==> src/rtl/pattern_detector_pkg.sv <==
// Shared constants and helpers for the serial pattern detector.
package pattern_detector_pkg;

  // Legal pattern lengths.
  localparam int PAT_W_MIN = 2;
  localparam int PAT_W_MAX = 32;

  // Width of the fill counter, which must hold the values 0..pat_w.
  function automatic int fill_w(input int pat_w);
    return $clog2(pat_w + 1);
  endfunction

endpackage

==> src/rtl/pattern_detector_sat.sv <==
// sat_counter: counter with a clear input that stops at its maximum value.
// Reset is synchronous and active-low. Clear takes priority over increment.
module sat_counter #(
  parameter int WIDTH = 8
) (
  input  logic             clk,
  input  logic             rst,
  input  logic             inc,
  input  logic             clr,
  output logic [WIDTH-1:0] cnt
);

  localparam logic [WIDTH-1:0] CNT_MAX = '1;

  logic [WIDTH-1:0] cnt_q;
  logic [WIDTH-1:0] cnt_d;

  // Next count: clear first, then increment only while below the maximum.
  always_comb begin
    cnt_d = cnt_q;
    if (clr) begin
      cnt_d = '0;
    end else if (inc && (cnt_q != CNT_MAX)) begin
      cnt_d = cnt_q + 1'b1;
    end
  end

  // Count register with synchronous active-low reset.
  always_ff @(posedge clk) begin
    if (!rst) begin
      cnt_q <= '0;
    end else begin
      cnt_q <= cnt_d;
    end
  end

  assign cnt = cnt_q;

endmodule

==> src/rtl/pattern_detector.sv <==
// pattern_detector: serial bit-pattern matcher with a registered match pulse.
// A match is declared when the last PAT_W valid bits equal PATTERN (the
// first-received bit is the MSB) and at least PAT_W bits have been collected
// since reset (or since the previous match when OVERLAP=0).
// Build option: define PATTERN_DETECTOR_CNT_EN to get a saturating hit
// counter on hit_cnt; without it hit_cnt is tied to 0 and cnt_clr is unused.
module pattern_detector
  import pattern_detector_pkg::*;
#(
  parameter int                   PAT_W   = 4,
  parameter logic [PAT_W_MAX-1:0] PATTERN = 4'b1011,
  parameter int                   OVERLAP = 1,
  parameter int                   CNT_W   = 8
) (
  input  logic             clk,
  input  logic             rst,
  input  logic             a,
  input  logic             a_valid,
  input  logic             cnt_clr,
  output logic             w,
  output logic [CNT_W-1:0] hit_cnt
);

  localparam int               FILL_W    = fill_w(PAT_W);
  localparam logic [FILL_W-1:0] FILL_FULL = FILL_W'(PAT_W);
  localparam logic [PAT_W-1:0] PAT       = PATTERN[PAT_W-1:0];

  // Elaboration-time parameter checks.
  if ((PAT_W < PAT_W_MIN) || (PAT_W > PAT_W_MAX)) begin : g_bad_pat_w
    $error("pattern_detector: PAT_W=%0d outside %0d..%0d", PAT_W, PAT_W_MIN, PAT_W_MAX);
  end
  if ((PATTERN >> PAT_W) != '0) begin : g_bad_pattern
    $error("pattern_detector: PATTERN does not fit in PAT_W=%0d bits", PAT_W);
  end

  logic [PAT_W-1:0]  hist_q;
  logic [PAT_W-1:0]  hist_d;
  logic [FILL_W-1:0] fill_q;
  logic [FILL_W-1:0] fill_d;
  logic [FILL_W-1:0] fill_inc;
  logic              w_q;
  logic              w_d;
  logic              match;

  // Shift in valid bits, track how many bits count toward a match, detect.
  always_comb begin
    hist_d   = hist_q;
    fill_d   = fill_q;
    fill_inc = fill_q;
    match    = 1'b0;
    if (a_valid) begin
      hist_d   = {hist_q[PAT_W-2:0], a};
      fill_inc = (fill_q == FILL_FULL) ? fill_q : fill_q + 1'b1;
      match    = (hist_d == PAT) && (fill_inc == FILL_FULL);
      // Non-overlapping mode starts collecting a fresh PAT_W bits after a hit.
      fill_d   = (match && (OVERLAP == 0)) ? '0 : fill_inc;
    end
    w_d = match;
  end

  // History, fill and match-pulse registers; reset discards any partial pattern.
  always_ff @(posedge clk) begin
    if (!rst) begin
      hist_q <= '0;
      fill_q <= '0;
      w_q    <= 1'b0;
    end else begin
      hist_q <= hist_d;
      fill_q <= fill_d;
      w_q    <= w_d;
    end
  end

  assign w = w_q;

`ifdef PATTERN_DETECTOR_CNT_EN
  sat_counter #(
    .WIDTH (CNT_W)
  ) u_hit_cnt (
    .clk (clk),
    .rst (rst),
    .inc (match),
    .clr (cnt_clr),
    .cnt (hit_cnt)
  );
`else
  logic unused_cnt_clr;
  assign unused_cnt_clr = cnt_clr;
  assign hit_cnt        = '0;
`endif

endmodule

==> config.mk <==
export PLATFORM = ihp-sg13g2
export DESIGN_NAME = pattern_detector
export DESIGN_NICKNAME = d
export VERILOG_FILES = /design/src/rtl/pattern_detector_pkg.sv /design/src/rtl/pattern_detector_sat.sv /design/src/rtl/pattern_detector.sv
export SDC_FILE = /design/constraint.sdc
export NUM_CORES = 1
export LEC_CHECK = 0
export ABC_AREA = 1
export BUFFER_PORTS_ARGS = -buffer_cell sg13g2_buf_2
export CORE_AREA = 22 22 85 88
export CTS_BUF_LIST = sg13g2_buf_16
export DETAILED_ROUTE_END_ITERATION = 10
export DIE_AREA = 0 0 107 110
export MAX_ROUTING_LAYER = Metal4
export SYNTH_ARGS = -nofsm -noshare
export SYNTH_HDL_FRONTEND = slang
export SYNTH_SLANG_ARGS = --single-unit
==> constraint.sdc <==
create_clock -name clk -period 0.8 [get_ports clk]
set_input_delay 0.2 -clock clk [delete_from_list [all_inputs] [get_ports clk]]
set_output_delay 0.2 -clock clk [all_outputs]
set_load 0.01 [all_outputs]
# [Yosys cells after proc, flatten, opt, wreduce, memory -nomap -nowiden]
# Cells that the tools add are included.
[word_totals] elab_cells=10 output_inout_bits=9 register_bits=7
[classes] n_reduce_logical=2 n_addsub=1 n_eq_ne=3 mux=1
[ops] operator="== test 3 bit, second input constant" n=2
[ops] operator="== test 4 bit, second input constant" n=1
[ops] operator="adder 3 x 1 -> 3 bit, second input constant" n=1
[ops] operator="two-way mux 3 bit" n=1
[ops] operator="AND reduction 2 bit" n=1
[ops] operator="logical AND 1 bit" n=1

# [Longest topological paths before layout]
[logic_depth] ltp_word=4 depth_mapped=5 ltp_nobuf=4

# [Least setup slack after synthesis]
# Ideal clock, no wire load.
[synth_path] kind="input to register" start="input port a_valid" end="register fill_q[2]" required_time_ns=0.680 path_buffers=1 setup_slack_ns=0.216 arrival_ns=0.464 cell_stages=5 path_cell_list="buf_8 > nand3_1 > nand2_1 > nand2_1 > nor2b_1"
[synth_rtl] element="start: declaration" line_no="pattern_detector.sv:18" text="input logic a_valid,"
[synth_rtl] element="end signal: assignment" line_no="pattern_detector.sv:69" text="fill_q <= fill_d;"
[synth_rtl] element="end: declaration" line_no="pattern_detector.sv:38" text="logic [FILL_W-1:0] fill_q;"

# [Worst setup path after layout]
[layout_path] start="register fill_q[0]" end="register fill_q[2]"
[layout_via] elab_chain_len=2
[layout_rtl] element="adder 3 x 1 -> 3 bit or == test 3 bit (tied branches)" line_no="pattern_detector.sv:53" text="fill_inc = (fill_q == FILL_FULL) ? fill_q : fill_q + 1'b1;"
[layout_rtl] element="two-way mux 3 bit *" line_no="pattern_detector.sv:53"
# Every way passes the cells marked *; elsewhere a longest branch is shown, timed or not.
# A chain may end at the register's enable or synchronous reset.

==> results.cfg <==
[cts]
ctsHoldBuffers = 0
clock_latency_ps = 120
cts_setup_buffers = 0
cts.sinks = 7
cts_max_level = 1
cts_buffers = 3
cts_tree = built
clockRootBuffer = buf_16
clkTransAtPathRegs_ps = 20
clock_path_buffers = 2
cts_resized = 0

[sta]
drv_fanout = 0
rsz0062_at_grt = false
slew_headroom_pct = 95.54
final_max_slew_viol_count = 0
period_needed_ps = 617.2
skew_ps = 0.2350
fin_tns_setup_ps = 0
setup_viol = 0
timing.hold.ws_ps = 275.8
worst_pin_slew_ps = 111.8
hold_viol = 0
fmax_mhz = 1620
post-route-period-util_pct = 77.15

[floorplan]
ioPinCount = 14
die_x_microns = 107
dieHeight_microns = 110
nWellTaps = 0
rows = 17
die_area_sq_mm = 0.01177
start_util_pct = 16.84
core_sq_mm = 0.004041

[synth]
yosysMostFrequentCell = buf_1
syn_area_sq_um = 680.4
syn_area_per_cell_sq_um = 14.17
synth_ff_type = dfrbpq_1
synth_top_cell_area_share_pct = 50.40
yosys_register_bits = 7
syn_inst = 48
ys_seq_area_share_pct = 50.40
synth_common_cells = buf_1 (8), dfrbpq_1 (7), inv_1 (6)
synth_cell_types = 15
synth_area_leader_cell = dfrbpq_1
yosys_warnings = 1
synth_area_leaders = dfrbpq_1 (50%), buf_1 (8.5%), a21oi_1 (6.7%), o21ai_1 (6.7%), nand2_1 (5.3%)

[power_and_ir_drop]
power_density_mw_per_mm2 = 1397
ir_worst_vdd_mv = 2.699
p_total_mw = 1.227
netSwitchingPower_mw = 0.1692
combPwrFrac_pct = 3.9
netSwitchingFraction_pct = 13.80
pwr-share-clk_pct = 55.1
p_leak_nw = 200.5
pwr-share-seq_pct = 41.0
internal-power_mw = 1.057

[grt]
grt_usage_pct = 2.153
grt_first_pass_wirelength_microns = 1828
grt_overflow = 0
antenna_found_initial = 0
grt_pass1_vias = 302
grt_max_degree = 8

[critical_path]
crit_type = reg2reg
critPathMaxFanout = 6
start_kind = flip-flop
critPathRequiredTime_ps = 800
cp.arrival_ps = 610
end_kind = flip-flop

[run]
maxCapViolCount = 0

[route]
drt_pass1_iterations = 4
vias_per_cell = 4.525
routed_wl_microns = 1030
ant_nets = 0
vias = 276
avgRoutedWirePerCell_microns = 16.89
drtIter0Drc = 12
route.detailed.drc = 0

[placement]
numPortBuffers = 4
dp_hpwl_microns = 877.8
gp_congestion = 0.5967
postPlaceCellArea_sq_um = 736.6

[status]
outcome = completed

[cells_and_area]
syn_to_final_growth_pct = 29.07
num_antenna_cells = 0
stdcell_area_sq_um = 878.2
drive_above_1_share_pct = 13.11
nets = 67
seq_area_sq_um = 342.9
num-fill-cells = 296
multi_input_area_sq_um = 208.7

[worst_hold_path]
min_path_type = in2reg
## routing by layer
metal	wire, microns	vias to the layer above	track usage, %
Metal3	465	6	2.611
Metal2	550	111	3.717
Metal1	-	159	-
Metal5	0	-	-
Metal4	13	0	0
## placed cells by master (no fill, tap or decap)
cell type | Yosys | layout
inv_1 | 6 | 7
nor2_1 | 2 | 2
nand4_1 | 1 | 1
dfrbpq_1 | 7 | 7
nand2b_1 | 1 | 1
tiehi | 1 | 7
buf_2 | 0 | 4
nand2_2 | 1 | 1
tielo | 1 | 8
nand2_1 | 5 | 5
o21ai_1 | 5 | 5
nor2b_1 | 2 | 2
a21oi_1 | 5 | 5
buf_16 | 0 | 3
buf_1 | 8 | 1
nand3_1 | 2 | 2
## cell families (layout without fill, tap and decap cells)
kind of cell / Yosys count / after routing / synth area share (%)
AND/OR/NAND/NOR: 14 / 14 / 17.33
AO/OA/AOI/OAI: 10 / 10 / 13.33
other: 2 / 15 / 2.133
flip-flops: 7 / 7 / 50.40
buffers and inverters: 15 / 15 / 16.80
## final cells by class
class | count | share of cell area (%)
flip-flops and latches | 7 | 39.05
multi-input cells | 24 | 23.76
clock buffers | 3 | 15.50
tie cells | 15 | 12.40
repair buffers | 5 | 4.959
inverters | 6 | 3.719
clock inverters | 1 | 0.6198
## registers in the layout (all words and copies together) (netlist names)
register / count
fill_q: 3
hist_q: 3
w: 1
## critical path, cell delays in order, from the launching register on
cell,delay [ps]
dfrbpq_1,230
nand3_1,120
nand2_1,50
nand2_1,50
nor2b_1,50
## metrics by stage
step / std cells / util, % / worst slack [ps]
final: 61 / 21.73 / 182.8
after global routing: 61 / 21.73 / 93.73
after CTS: 61 / 21.73 / 171.9
after detailed placement: 57 / 18.23 / 124.6
after global placement: 57 / 18.23 / 138.6
after floorplan: 61 / - / 215.6
## worst paths after layout
kind | startpoint | to | slack (ps) | depth (start not counted)
worst max-delay path | fill_q[0]$_SDFFE_PN0P_ | fill_q[2]$_SDFFE_PN0P_ | 180 | 4
worst min-delay path | a | hist_q[0]$_SDFFE_PN0P_ | 280 | 3
worst max register to register | fill_q[0]$_SDFFE_PN0P_ | fill_q[2]$_SDFFE_PN0P_ | 180 | 4
worst min register to register | hist_q[1]$_SDFFE_PN0P_ | hist_q[1]$_SDFFE_PN0P_ | 310 | 2
## power groups by stage
stage	logic, mW	registers [mW]	clock network [mW]
after floorplan	0.0450	0.504	0
after global placement	0.0437	0.505	0
after detailed placement	0.0456	0.506	0
after CTS	0.0457	0.503	0.689
after global routing	0.0571	0.505	0.710
final	0.0477	0.503	0.676
(Power assumes the default switching activity.)
